$ cat src/rtl/dpram_ctrl_pkg.sv
// rtl/dpram_ctrl_pkg.sv - shared types and default widths for the dual-port RAM access controller
package dpram_ctrl_pkg;

    localparam int DEF_DATA_W = 8;
    localparam int DEF_ADDR_W = 4;

    typedef enum logic [1:0] {
        ST_HOLD = 2'd0,
        ST_INIT = 2'd1,
        ST_RUN  = 2'd2
    } state_t;

    typedef enum logic {
        REQ_A = 1'b0,
        REQ_B = 1'b1
    } req_id_t;

endpackage

$ cat src/rtl/dpram_access_ctrl_rr_arb2.sv
// rtl/dpram_access_ctrl_rr_arb2.sv - two-way round-robin arbiter with one-hot grant
module rr_arb2
    import dpram_ctrl_pkg::*;
(
    input  logic       clock,
    input  logic       rst_n,
    input  logic       enable,
    input  logic [1:0] req,
    output logic [1:0] gnt
);

    req_id_t rr_last;

    // Contention goes to whoever did not win last; a lone request always wins.
    always_comb begin
        gnt = 2'b00;
        if (enable) begin
            if (req == 2'b11) begin
                gnt = (rr_last == REQ_A) ? 2'b10 : 2'b01;
            end else begin
                gnt = req;
            end
        end
    end

    // Remember the most recent winner; reset to B so A wins the first contention.
    always_ff @(posedge clock or negedge rst_n) begin
        if (!rst_n) begin
            rr_last <= REQ_B;
        end else if (gnt[0]) begin
            rr_last <= REQ_A;
        end else if (gnt[1]) begin
            rr_last <= REQ_B;
        end
    end

endmodule

$ cat src/rtl/dpram_access_ctrl.sv
// rtl/dpram_access_ctrl.sv - shares one RAM command port between two requesters (optional clear sweep: DPRAM_INIT_CLEAR_EN)
module dpram_access_ctrl
    import dpram_ctrl_pkg::*;
#(
    parameter int DATA_W = DEF_DATA_W,
    parameter int ADDR_W = DEF_ADDR_W
) (
    input  logic              clock,
    input  logic              rst_n,
    input  logic              a_req,
    input  logic              a_we,
    input  logic [ADDR_W-1:0] a_addr,
    input  logic [DATA_W-1:0] a_wdata,
    output logic              a_gnt,
    output logic              a_rvalid,
    output logic [DATA_W-1:0] a_rdata,
    input  logic              b_req,
    input  logic              b_we,
    input  logic [ADDR_W-1:0] b_addr,
    input  logic [DATA_W-1:0] b_wdata,
    output logic              b_gnt,
    output logic              b_rvalid,
    output logic [DATA_W-1:0] b_rdata,
    output logic [DATA_W-1:0] ram_din,
    output logic [ADDR_W-1:0] ram_addr,
    output logic              ram_wr_enb,
    output logic              ram_rd_enb,
    input  logic [DATA_W-1:0] ram_dout,
    output logic              init_busy
);

    state_t            state;
    logic [1:0]        gnt;
    logic              cmd_we;
    logic [ADDR_W-1:0] cmd_addr;
    logic [DATA_W-1:0] cmd_wdata;
    logic [ADDR_W-1:0] addr_q;
    logic [DATA_W-1:0] din_q;

`ifdef DPRAM_INIT_CLEAR_EN
    localparam int DEPTH = 1 << ADDR_W;
    logic [ADDR_W:0] init_cnt;
`endif

    rr_arb2 u_arb (
        .clock  (clock),
        .rst_n  (rst_n),
        .enable (state == ST_RUN),
        .req    ({b_req, a_req}),
        .gnt    (gnt)
    );

    assign a_gnt = gnt[0];
    assign b_gnt = gnt[1];

    // Select the granted requester's command fields.
    always_comb begin
        cmd_we    = gnt[1] ? b_we    : a_we;
        cmd_addr  = gnt[1] ? b_addr  : a_addr;
        cmd_wdata = gnt[1] ? b_wdata : a_wdata;
    end

    // Drive the RAM port: granted command, clear sweep, or hold the last address/data.
    always_comb begin
        ram_addr   = addr_q;
        ram_din    = din_q;
        ram_wr_enb = 1'b0;
        ram_rd_enb = 1'b0;
        if (|gnt) begin
            ram_addr   = cmd_addr;
            ram_din    = cmd_wdata;
            ram_wr_enb = cmd_we;
            ram_rd_enb = ~cmd_we;
        end
`ifdef DPRAM_INIT_CLEAR_EN
        if (state == ST_INIT) begin
            ram_addr   = init_cnt[ADDR_W-1:0];
            ram_din    = '0;
            ram_wr_enb = 1'b1;
        end
`endif
    end

    // Keep whatever was last presented so an idle port stays stable.
    always_ff @(posedge clock or negedge rst_n) begin
        if (!rst_n) begin
            addr_q <= '0;
            din_q  <= '0;
        end else begin
            addr_q <= ram_addr;
            din_q  <= ram_din;
        end
    end

    // Sequence HOLD -> (INIT) -> RUN; RUN persists until the next reset.
    always_ff @(posedge clock or negedge rst_n) begin
        if (!rst_n) begin
            state <= ST_HOLD;
        end else begin
            case (state)
`ifdef DPRAM_INIT_CLEAR_EN
                ST_HOLD: state <= ST_INIT;
                ST_INIT: if (init_cnt == (ADDR_W+1)'(DEPTH - 1)) state <= ST_RUN;
`else
                ST_HOLD: state <= ST_RUN;
`endif
                ST_RUN:  state <= ST_RUN;
                default: state <= ST_HOLD;
            endcase
        end
    end

`ifdef DPRAM_INIT_CLEAR_EN
    // Sweep address counter, one location per cycle while clearing.
    always_ff @(posedge clock or negedge rst_n) begin
        if (!rst_n) begin
            init_cnt <= '0;
        end else if (state == ST_INIT) begin
            init_cnt <= init_cnt + 1'b1;
        end else begin
            init_cnt <= '0;
        end
    end

    assign init_busy = (state == ST_INIT);
`else
    assign init_busy = 1'b0;
`endif

    // Tag read returns to their owner; RAM data lands one cycle after the grant.
    always_ff @(posedge clock or negedge rst_n) begin
        if (!rst_n) begin
            a_rvalid <= 1'b0;
            b_rvalid <= 1'b0;
        end else begin
            a_rvalid <= gnt[0] & ~a_we;
            b_rvalid <= gnt[1] & ~b_we;
        end
    end

    assign a_rdata = a_rvalid ? ram_dout : '0;
    assign b_rdata = b_rvalid ? ram_dout : '0;

endmodule
$ cat config.mk
export PLATFORM = ihp-sg13g2
export DESIGN_NAME = dpram_access_ctrl
export DESIGN_NICKNAME = d
export VERILOG_FILES = /design/src/rtl/dpram_ctrl_pkg.sv /design/src/rtl/dpram_access_ctrl_rr_arb2.sv /design/src/rtl/dpram_access_ctrl.sv
export SDC_FILE = /design/constraint.sdc
export NUM_CORES = 1
export LEC_CHECK = 0
export ABC_AREA = 1
export BUFFER_PORTS_ARGS = -buffer_cell sg13g2_buf_2
export CAP_MARGIN = 20
export CORE_UTILIZATION = 30
export CTS_CLUSTER_SIZE = 6
export DETAILED_ROUTE_END_ITERATION = 8
export GPL_ROUTABILITY_DRIVEN = 0
export HOLD_SLACK_MARGIN = 0.05
export SLEW_MARGIN = 10
export SYNTH_ARGS = -nofsm -noshare
export SYNTH_HDL_FRONTEND = slang
export SYNTH_SLANG_ARGS = --single-unit
export TNS_END_PERCENT = 1
$ cat constraint.sdc
create_clock -name clock -period 2.4 [get_ports clock]
set_clock_uncertainty 0.1 [all_clocks]
set_input_delay 0.48 -clock clock [delete_from_list [all_inputs] [get_ports clock]]
set_output_delay 0.48 -clock clock [all_outputs]
set_load 0.1 [all_outputs]
==> reports/summary.md, run 1 <==
The end of the worst hold path is din_q[3]. Sorting the synthesized cells by how often they occur yields 41 x nand2_1, 30 x inv_1, 24 x nand3_1, 16 x dfrbpq_1, 10 x nand2b_2. The tightest min-delay check is of the reg2reg type.

After detailed routing, the average wire length per cell comes to 21.4 um. For the number of tapcells, the log shows 0. The logs give 5 for the number of clock buffers inserted by TritonCTS and 31.3% for the starting utilization of the core area. The number of setup buffers added after CTS is 0. Data on the critical path arrives at its endpoint at 1.38 ns. The area added between synthesis and finish came out at 39.2%.

The largest area contributor in the synthesized netlist is dfrbpq_1. The ratio of cells with drive above 1 in the final layout works out to 42.0%. The clock tree synthesis step divided the H-tree into 2 levels. Counting every instance in the synthesized netlist gives 146. For the pin with the worst max-slew slack, the measured transition is 0.235 ns. The floorplan step set the die height to 114 um. The run gives 0 as the residual overflow from global routing. The clock passes through at most 2 buffers. Setup repair after global routing left no endpoint under its margin. Buffers placed on the I/O ports in this run total 71. The number of max-fanout violations in the final report was 0.

The hold violation total from the final report was 0; the count of cells along the worst register-to-register path was 7. The worst setup path is captured at an output pin. The first global-routing pass estimated 7140 um of wire. Hold path depth: 2.

The run gives 5910 sq um as the core footprint. Summing the sequential cell areas from Yosys gives 42.4% of the chip area. The tools report the antenna diode count as 0. The worst register-to-register path begins at u_arb.rr_last.

Clock-pin slew was measured on the worst setup and hold paths at 0.03 ns. The primary flip-flop cell chosen by synthesis mapping is dfrbpq_1. The number of nets in the final layout was 266. The worst register-to-register path has a setup slack of 1.35 ns. The summed area of non-filler cells in the final layout came out at 2570 sq um. The width of the die was 114 um; the required time at the worst-slack endpoint was 1.82 ns.

The critical path in this run is classified as in2out. The run gives 2500 sq um as the post-detailed-placement cell area. The worst setup path is launched from an input pin.

Number of max-slew violations in the final report: 0. The endpoint identified for the worst register-to-register timing path is din_q[7]. The first detailed-routing pass ran for 2 iterations.

Of all nets on the critical path, the largest fanout is 8. TritonCTS built the clock tree. The net count of the mapped netlist was 184.

The run gives 1047 as the overall via count from detail_route. Setup violations remaining at the end of the flow were counted as 0. The standard-cell row count is 20, and the DRC violations left is 0. Timing would allow up to 0.510 GHz. The tools report the count of different cell masters after synthesis as 20.

The synthesis warning total came out at 1. Summed over its instances, the top area cell type makes up 42.4% of the synthesized netlist area. Dividing the detail-routed via count by the number of cells gives 4.63. Register bit total from synthesis: 16. Headroom to the max-slew limit came out at 90.6%. Origin of the worst min-delay path: din_q[3].

The later pin in the worst-skew pair is clocked with a latency of 0.18 ns. The areal power density over the cells was 313 nW/um^2. The final HPWL from detailed placement is 4140 um. After layout, the worst path uses 81.8% of the clock period.

Maximum resistive drop on vdd: 3.47 mV. Number of nets with antenna violations after routing: 0. The tool flagged a number of max-cap violations equal to 0.

The final wirelength is 4850 um, and the leakage component of the power is 220 nW. The number of clock sinks was 16. The run finished with clean final reports. The design draws 0.806 mW. The post-synthesis instance area was 1850 sq um. The number of gates resized after CTS was 0. The average instance in the mapped netlist occupies 12.7 sq um. The number of ports placed on the die boundary was 73; the shortest period the worst path allows was 1.96 ns. The number of antenna violations at the first check in global routing was 0.

The via count of the first global-routing pass came out at 1118. In the global route stage, overall resource usage came out at 5.24%. The root buffer selected by CTS is buf_4.

In this run, the number of DRC markers left after iteration 0 of detailed routing was 51. The die covers 12900 sq um. nand2_1 is the most common cell in the netlist.

The run gives 9 as the maximum number of pins on one net before global-route repair. The run gives 0 as the cts-stage hold buffer count. By area the synthesized netlist is led by dfrbpq_1 42%, nand2_1 16%, nand3_1 12%.

The total negative slack for setup checks was 0 ns.
==> final cells by class <==
cell class / instances / area (sq um)
inverters: 33 / 189
clock buffers: 5 / 72.6
fillers: 391 / 3340
tie cells: 2 / 14.5
flip-flops and latches: 16 / 784
multi-input cells: 89 / 797
repair buffers: 81 / 717
==> cell usage in the layout, fill, tap and decap left out, types with 2 or more instances in the layout <==
| cell type | count |
|---|---|
| nor2_1 | 4 |
| nand2b_2 | 10 |
| buf_1 | 10 |
| nand2_1 | 41 |
| nand2_2 | 4 |
| dfrbpq_1 | 16 |
| buf_4 | 5 |
| inv_1 | 30 |
| buf_2 | 71 |
| inv_2 | 2 |
| nand3_1 | 24 |
| nand2b_1 | 2 |
==> flip-flops by register name (all words and copies together) (netlist names) <==
name           cells
state              1
b_rvalid           1
din_q              8
u_arb.rr_last      1
a_rvalid           1
addr_q             4
==> stage by stage <==
| stage | util [%] | setup WS [ns] | hold slack, ns | cells |
|---|---|---|---|---|
| after detailed placement | 42.3 | 0.425 | 0.192 | 221 |
| after floorplan | - | 0.105 | 0.191 | 146 |
| final | 43.5 | 0.437 | 0.204 | 226 |
| after global routing | 43.5 | 0.350 | 0.227 | 226 |
| after global placement | 42.3 | 0.430 | 0.192 | 221 |
| after CTS | 43.5 | 0.421 | 0.203 | 226 |
==> worst max-delay path, stage by stage <==
cell and delay (ns):
buf_2 0.06, nand2_2 0.08, inv_4 0.06, nand2_2 0.12, buf_1 0.16, nand2b_2 0.05, nand3_1 0.08, nand2_1 0.07
buf_2 0.22
==> cell families after synthesis <==
logic type,share of synthesized area [%]
AND/OR/NAND/NOR,41.7
buffers and inverters,14.1
flip-flops,42.4
AO/OA/AOI/OAI,0.981
other,0.785
==> where the power goes <==
| group | internal, mW | switching [mW] |
|---|---|---|
| logic | 0.0628 | 0.206 |
| registers | 0.397 | 0.00597 |
| clock network | 0.0761 | 0.0576 |
| total | 0.536 | 0.270 |
==> per-layer routing <==
metal   wire length, um  vias to the layer above  GRT usage [%]  share of wire (%)
Metal5                0                        -              0                  0
Metal1                -                      600              -                  -
Metal4               20                        0              0               0.41
Metal2             2380                      439           12.3                 49
Metal3             2440                        8           8.99                 50
==> how the worst max path moves through the flow <==
stage                 end  slack (ns)   from  cells past startpoint
2_1_floorplan  ram_rd_enb        0.10  a_req                      6
3_3_place_gp   ram_din[4]        0.43  b_req                      9
6_report       ram_din[1]        0.44  b_req                      9
5_1_grt        ram_din[0]        0.35  a_req                      8
4_1_cts        ram_din[1]        0.42  b_req                      9
3_5_place_dp   ram_din[1]        0.42  b_req                      9
(Power assumes the default switching activity.)
==> inputs of run 2 (changes only) <==
Clock period 2.4 ns to 1.8 ns, I/O delays scaled along.
==> run 2 against run 1 <==
Worst setup slack lost 0.25 ns; largest power group unchanged; cell area increased by 22%; sequential share of layout area decreased by 5.5 points; sequential power is 33% higher.
==> reports/summary.md, run 2 (same netlist as run 1, synthesis figures left out) <==
The logs give 0 (unchanged) for the number of antenna violations at the first check in global routing and 2 (unchanged) for the deepest clock path buffer count. Total instance count after detailed placement: 222 (+0.45%). The category of cells accounting for the largest share of critical-path delay is buffers and inverters.

Counting flops per register, the top entry is din_q. The standard-cell row count is 20 (unchanged), and the width of the die is 114 um (unchanged). The worst path in the final design needs a cycle of 1.61 ns, including I/O delays and setup. For the pre-CTS worst setup slack, the log shows 0.186 ns (-0.238 ns). The critical path goes through buf_2 -> nand2_2 -> inv_4 -> buf_1 -> nand3_1 -> nand3_1 -> nand2_1 -> buf_16.

The DRC violations left came out at 0 (unchanged). The flow ran to the end, and the final reports show no timing, DRC or antenna violations. The number of tapcells is 0 (unchanged), and the CTS clock-pin slew for the worst setup and hold paths is 0.04 ns (about the same). The logs give 0.382 mW (+41%) for the switching power total and 0 (unchanged) for the hold violation total from the final report. The stage delay of the slowest cell on the critical path is 0.16 ns (-0.06 ns).

The cell seen most often among critical-path stages is nand3_1. STA classifies the critical path startpoint as an input pin. The total negative slack for setup checks was 0 ns (unchanged); the total setup violations reported at the end of the flow was 0 (unchanged). The number of DRC violations after detailed-routing iteration 0 came out at 72 (+41%). The logs give 2290 um (-6.5%) for the Metal3 routed wirelength and 800 sq um (+0.46%) for the multi-input combinational cell area. Number of nets in the final layout: 267 (+0.38%). The count of TritonRoute iterations in the first routing pass is 4 (+2), and the number of flip-flops under the largest register name is 8 (unchanged). The root buffer selected by CTS was buf_4. The antenna diode count came out at 0 (unchanged). The run gives 0 (unchanged) as the cts-stage hold buffer count. Starting utilization of the core area: 31.3% (unchanged).

TritonCTS built the clock tree. The count of buffer and inverter cells on the critical path works out to 4 (unchanged). For this run, the top clock speed supported by timing is 0.620 GHz.

Area of all sequential standard cells: 784 sq um (unchanged). The detail-routed via count per cell works out to 4.59 (-1.0%). The internal cell power was 0.851 mW (+59%). The number of max-fanout violations in the final report is 0 (unchanged), and the floorplan die height is 114 um (unchanged).

The clock latency on the worst-skew pair came out at 0.18 ns (about the same). The largest fanout of any net on the critical path is 8 (unchanged). For the residual overflow from global routing, the log shows 0 (unchanged). Routed length on Metal2: 2560 um (+7.4%). The top cell types in the final layout, fill and taps aside, are 57 x buf_2, 41 x nand2_1, 30 x inv_1, 24 x nand3_1, 16 x dfrbpq_1. For the post-cts sizing count, the log shows 0 (unchanged). The count of input and output buffers is 71 (unchanged), and the sequential share of power is 43.6% (-6.4 points). The filler cell count is 342 (-13%).

For the maximum resistive drop on vdd, the log shows 5.92 mV (+70%). The fraction of power spent switching nets was 31.0% (-2.5 points); the transition time of the tightest slew-check pin was 0.224 ns (-0.0116 ns). The core footprint was 5910 sq um (unchanged); the number of clock sinks was 16 (unchanged). The largest registers in the layout are din_q x8, addr_q x4. For the worst max-slew margin expressed relative to the limit, the log shows 91.1% (+0.46 points). The tools report the first-pass GRT wire length as 7160 um (+0.41%). The maximum number of pins on one net before global-route repair was 9 (unchanged); the fraction of the cycle the final worst path needs was 89.6%.

For this design, the slowest cell found on the critical path is buf_1. The power share of the clock group came out at 14.4% (-2.2 points). The run gives 1041 (-0.57%) as the overall via count from detail_route. The setup path with the least slack is of type in2out. The number of levels in the clock H-tree came out at 2 (unchanged). The tools report the overall power consumption as 1.23 mW (+53%). The areal power density over the cells came out at 393 nW/um^2 (+25%).

The die area came out at 12900 sq um (unchanged). The leakage component of the power is 204 nW (-6.9%), and the overall routing resource usage is 5.28% (+0.049 points). The routed length on Metal4 was 21 um (+5.0%). The ratio of cells with drive above 1 in the final layout is 43.2% (+1.1 points). The most common cell after layout, fill and taps aside was buf_2. The tightest min-delay check is of the in2reg type. Number of clock buffers inserted by TritonCTS: 5 (unchanged). Final wirelength: 4870 um (+0.54%).

The number of maximum-capacitance violations was 0 (unchanged). Setup repair after global routing left no endpoint under its margin. The number of max-slew violations in the final report came out at 0 (unchanged). The area added between synthesis and finish is 69.7%, and the final worst setup slack is 0.188 ns (-0.249 ns).

For the final HPWL from detailed placement, the log shows 4310 um (+4.2%). The critical path capture point type was an output pin. The number of ports placed on the die boundary came out at 73 (unchanged). The required time at the worst-slack endpoint is 1.34 ns (-0.48 ns).

The final routed wire length divided by cell count works out to 21.5 um (about the same). The logs give 0 (unchanged) for the number of nets with antenna violations after routing and 1128 (+0.89%) for the via count of the first global-routing pass. For the critical path data arrival time, the log shows 1.15 ns (-0.23 ns). The final standard cell count with taps included and fillers excluded was 227 (+0.44%); the buffer count from post-CTS setup fixing was 0 (unchanged). Portion of total power attributed to combinational logic: 42.0% (+8.6 points).
[run 2: power by group through the flow]
| stage | clock [mW] | sequential, mW | combinational, mW |
|---|---|---|---|
| after floorplan | 0 | 0.549 | 0.267 |
| after global placement | 0 | 0.541 | 0.519 |
| final | 0.177 | 0.538 | 0.519 |
| after CTS | 0.180 | 0.538 | 0.523 |
| after detailed placement | 0 | 0.543 | 0.522 |
| after global routing | 0.196 | 0.540 | 0.541 |
[run 2: cell type report]
cell class                 instances  area share, %
multi-input combinational         89           25.5
sequential                        16           25.0
tie                                2          0.463
clock buffer                       5           2.31
timing repair buffer              82           40.7
inverter                          33           6.02
[run 2: per-layer routing]
layer | vias to the layer above | share of wire (%) | global-route usage [%]
Metal1 | 603 | - | -
Metal2 | 428 | 53 | 13.1
Metal3 | 8 | 47 | 8.59
Metal5 | - | 0.14 | 0
Metal4 | 2 | 0.43 | 0
[run 2: worst paths after layout]
| check | slack, ns | startpoint | end | cells past startpoint |
|---|---|---|---|---|
| setup / recovery | 0.19 | b_req | ram_din[0] | 8 |
| hold / removal | 0.20 | a_we | a_rvalid | 2 |
| setup reg to reg | 0.75 | u_arb.rr_last | din_q[0] | 6 |
| hold reg to reg | 0.22 | u_arb.rr_last | u_arb.rr_last | 2 |
| max in group asynchronous | 1.08 | rst_n | addr_q[1] | 2 |
| min in group asynchronous | 0.50 | rst_n | din_q[4] | 2 |
[run 2: stage by stage]
| stage | hold slack (ns) | cell area (sq um) | util (%) |
|---|---|---|---|
| after detailed placement | 0.212 | 3060 | 51.8 |
| after global placement | 0.207 | 3060 | 51.8 |
| final | 0.196 | 3140 | 53.0 |
| after floorplan | 0.191 | 1860 | - |
| after global routing | 0.182 | 3140 | 53.0 |
| after CTS | 0.191 | 3140 | 53.0 |
==> inputs of run 3 (changes only) <==
Clock period 1.8 ns to 2 ns, I/O delays scaled along.
==> run 3 against run 2 <==
Combinational power is 25% lower; highest routed layer is now Metal4; critical endpoint is now ram_din[4]; register-to-register slack better by 0.18 ns; first-iteration DRC count is 5.6% lower.
==> reports/summary.md, run 3 (same netlist as run 1, synthesis figures left out) <==
The smallest clock period supported by the final layout is computed as 1.76 ns. The number of tapcells came out at 0 (unchanged). The number of maximum-capacitance violations is 0 (unchanged). The overall power consumption is 1.03 mW (-16%), and the post-detailed-placement cell area is 2760 sq um (-9.9%). The run gives 9 (unchanged) as the maximum number of pins on one net before global-route repair. The run gives 1.50 ns (+0.16 ns) as the required time at the worst-slack endpoint. The run gives 0 (unchanged) as the antenna diode count.

The count of input and output buffers is 71 (unchanged). The number of nets with antenna violations after routing is 0 (unchanged), and the routed length on Metal4 is 64 um (+200%). DRC violations left: 0 (unchanged). The largest registers in the layout are din_q x8, addr_q x4. The number of max-fanout violations in the final report is 0 (unchanged), and the number of nets in the final layout is 265 (-0.75%). For the number of levels in the clock H-tree, the log shows 2 (unchanged). The final standard cell count with taps included and fillers excluded is 225 (-0.88%), and the core footprint is 5910 sq um (unchanged). The logs give 20 (unchanged) for the standard-cell row count and 0 (unchanged) for the residual overflow from global routing.

The areal power density over the cells works out to 365 nW/um^2 (-7.3%). The number of antenna violations at the first check in global routing came out at 0 (unchanged). The floorplan die height is 114 um (unchanged). The run gives 0 (unchanged) as the hold violation total from the final report. TritonCTS built the clock tree. Compared with the post-synthesis result, the final layout area differs by 53.2%. Setup repair after global routing left no endpoint under its margin. The run gives 1.26 ns (+0.11 ns) as the critical path data arrival time.

The run gives 31.3% (unchanged) as the starting utilization of the core area. The routed length on Metal2 was 2450 um (-4.4%); the stage delay of the slowest cell on the critical path was 0.22 ns (+0.06 ns). For the post-cts sizing count, the log shows 0 (unchanged).

Root buffer selected by CTS: buf_4. The library cell used most frequently in the layout, excluding fill and tap cells, is buf_2. For the slack of the worst reg-to-reg path, the log shows 0.93 ns (+0.18 ns). The startpoint class of the critical path is an input pin. The final routed wire length divided by cell count is 21.3 um (-0.60%), and the first-pass GRT wire length is 7390 um (+3.1%). Overall via count from detail_route: 1024 (-1.6%). Leaving out fill and tap cells, the most frequent cells in the layout are 62 x buf_2, 41 x nand2_1, 30 x inv_1, 24 x nand3_1, 16 x dfrbpq_1.

The tools report the via count of the first global-routing pass as 1149 (+1.9%). The overall routing resource usage was 5.37% (+0.081 points); the Metal3 routed wirelength was 2290 um (+0.22%). The final worst setup slack was 0.238 ns (+0.0496 ns); the final standard cell utilization of the core was 47.9% (-5.2 points).

The worst slack on hold paths is 0.199 ns (+0.00384 ns), and the leakage component of the power is 214 nW (+4.8%). The run finished with clean final reports. The total negative slack for setup checks was 0 ns (unchanged).

The width of the die was 114 um (unchanged). The tools report the number of ports placed on the die boundary as 73 (unchanged). The buffer count from post-CTS setup fixing was 0 (unchanged); the total setup violations reported at the end of the flow was 0 (unchanged). The final wirelength came out at 4800 um (-1.5%).

The final HPWL from detailed placement was 4200 um (-2.5%); the die area was 12900 sq um (unchanged). The min-delay analysis places its worst path in the category reg2reg. The number of max-slew violations in the final report was 0 (unchanged). The pre-CTS worst setup slack is 0.224 ns (+0.0382 ns), and the worst max-slew margin expressed relative to the limit is 91.0% (about the same). The run gives 4 (unchanged) as the count of TritonRoute iterations in the first routing pass. The largest fanout of any net on the critical path came out at 8 (unchanged). The cts-stage hold buffer count came out at 0 (unchanged). The tools report the maximum resistive drop on vdd as 5.89 mV (-0.37%). Dividing the final minimum period by the clock period gives 88.1%.

The transition time of the tightest slew-check pin was 0.225 ns (+0.00143 ns); the number of flip-flops under the largest register name was 8 (unchanged). The ratio of cells with drive above 1 in the final layout is 43.6% (+0.38 points). For the number of DRC violations after detailed-routing iteration 0, the log shows 68 (-5.6%). Critical path capture point type: an output pin. By startpoint and endpoint, the worst setup path is classified as in2out.

The summed area of non-filler cells in the final layout was 2830 sq um (-9.7%); the clock latency on the worst-skew pair was 0.18 ns (about the same). The most flop-heavy register is din_q. The tools report the number of clock buffers inserted by TritonCTS as 5 (unchanged). Cell with the largest stage delay on the worst path: buf_2. The detail-routed via count per cell works out to 4.55 (-0.76%). CTS clock-pin slew for the worst setup and hold paths: 0.03 ns (about the same). Traced cell by cell, the critical path runs through buf_2 -> nand2_2 -> inv_4 -> nand2_2 -> buf_4 -> nand2b_2 -> nand3_1 -> nand2_1 -> buf_2. The deepest clock path buffer count is 2 (unchanged), and the total instance count after detailed placement is 220 (-0.90%). The fmax is 0.567 GHz.

The tools report the number of clock sinks as 16 (unchanged).
-- run 3: changes by cell type in the layout (fill, tap and decap cells not counted), sizes merged --
cell	before	now
buf	87	85
-- run 3: path summary, 6_finish.rpt --
path | to | depth (start not counted) | from
max in group asynchronous | state[1] | 2 | rst_n
hold reg to reg | din_q[0] | 2 | din_q[0]
setup reg to reg | din_q[5] | 7 | u_arb.rr_last
hold / removal | din_q[0] | 2 | din_q[0]
setup / recovery | ram_din[4] | 9 | b_req
min in group asynchronous | din_q[6] | 2 | rst_n
-- run 3: layer usage --
metal	vias to the layer above	global-route usage, %	part of all wire (%)
Metal5	-	0	0
Metal4	0	0	1.3
Metal3	8	9.14	48
Metal2	414	12.7	51
Metal1	602	-	-
-- run 3: layout make-up --
type / count / area [sq um]
multi-input combinational: 89 / 800
clock buffer: 5 / 72.6
inverter: 33 / 189
timing repair buffer: 80 / 973
tie: 2 / 14.5
sequential: 16 / 784
fill: 361 / 3080
-- run 3: where the power goes --
| group | switching (mW) | internal [mW] | total, mW |
|---|---|---|---|
| clock | 0.0678 | 0.0913 | 0.159 |
| combinational | 0.256 | 0.132 | 0.388 |
| sequential | 0.00842 | 0.477 | 0.485 |
| total | 0.332 | 0.700 | 1.03 |
-- run 3: critical path: cells and delay by family --
family / cells / cell delay [ns]
simple gates: 5 / 0.37
buf+inv: 4 / 0.48
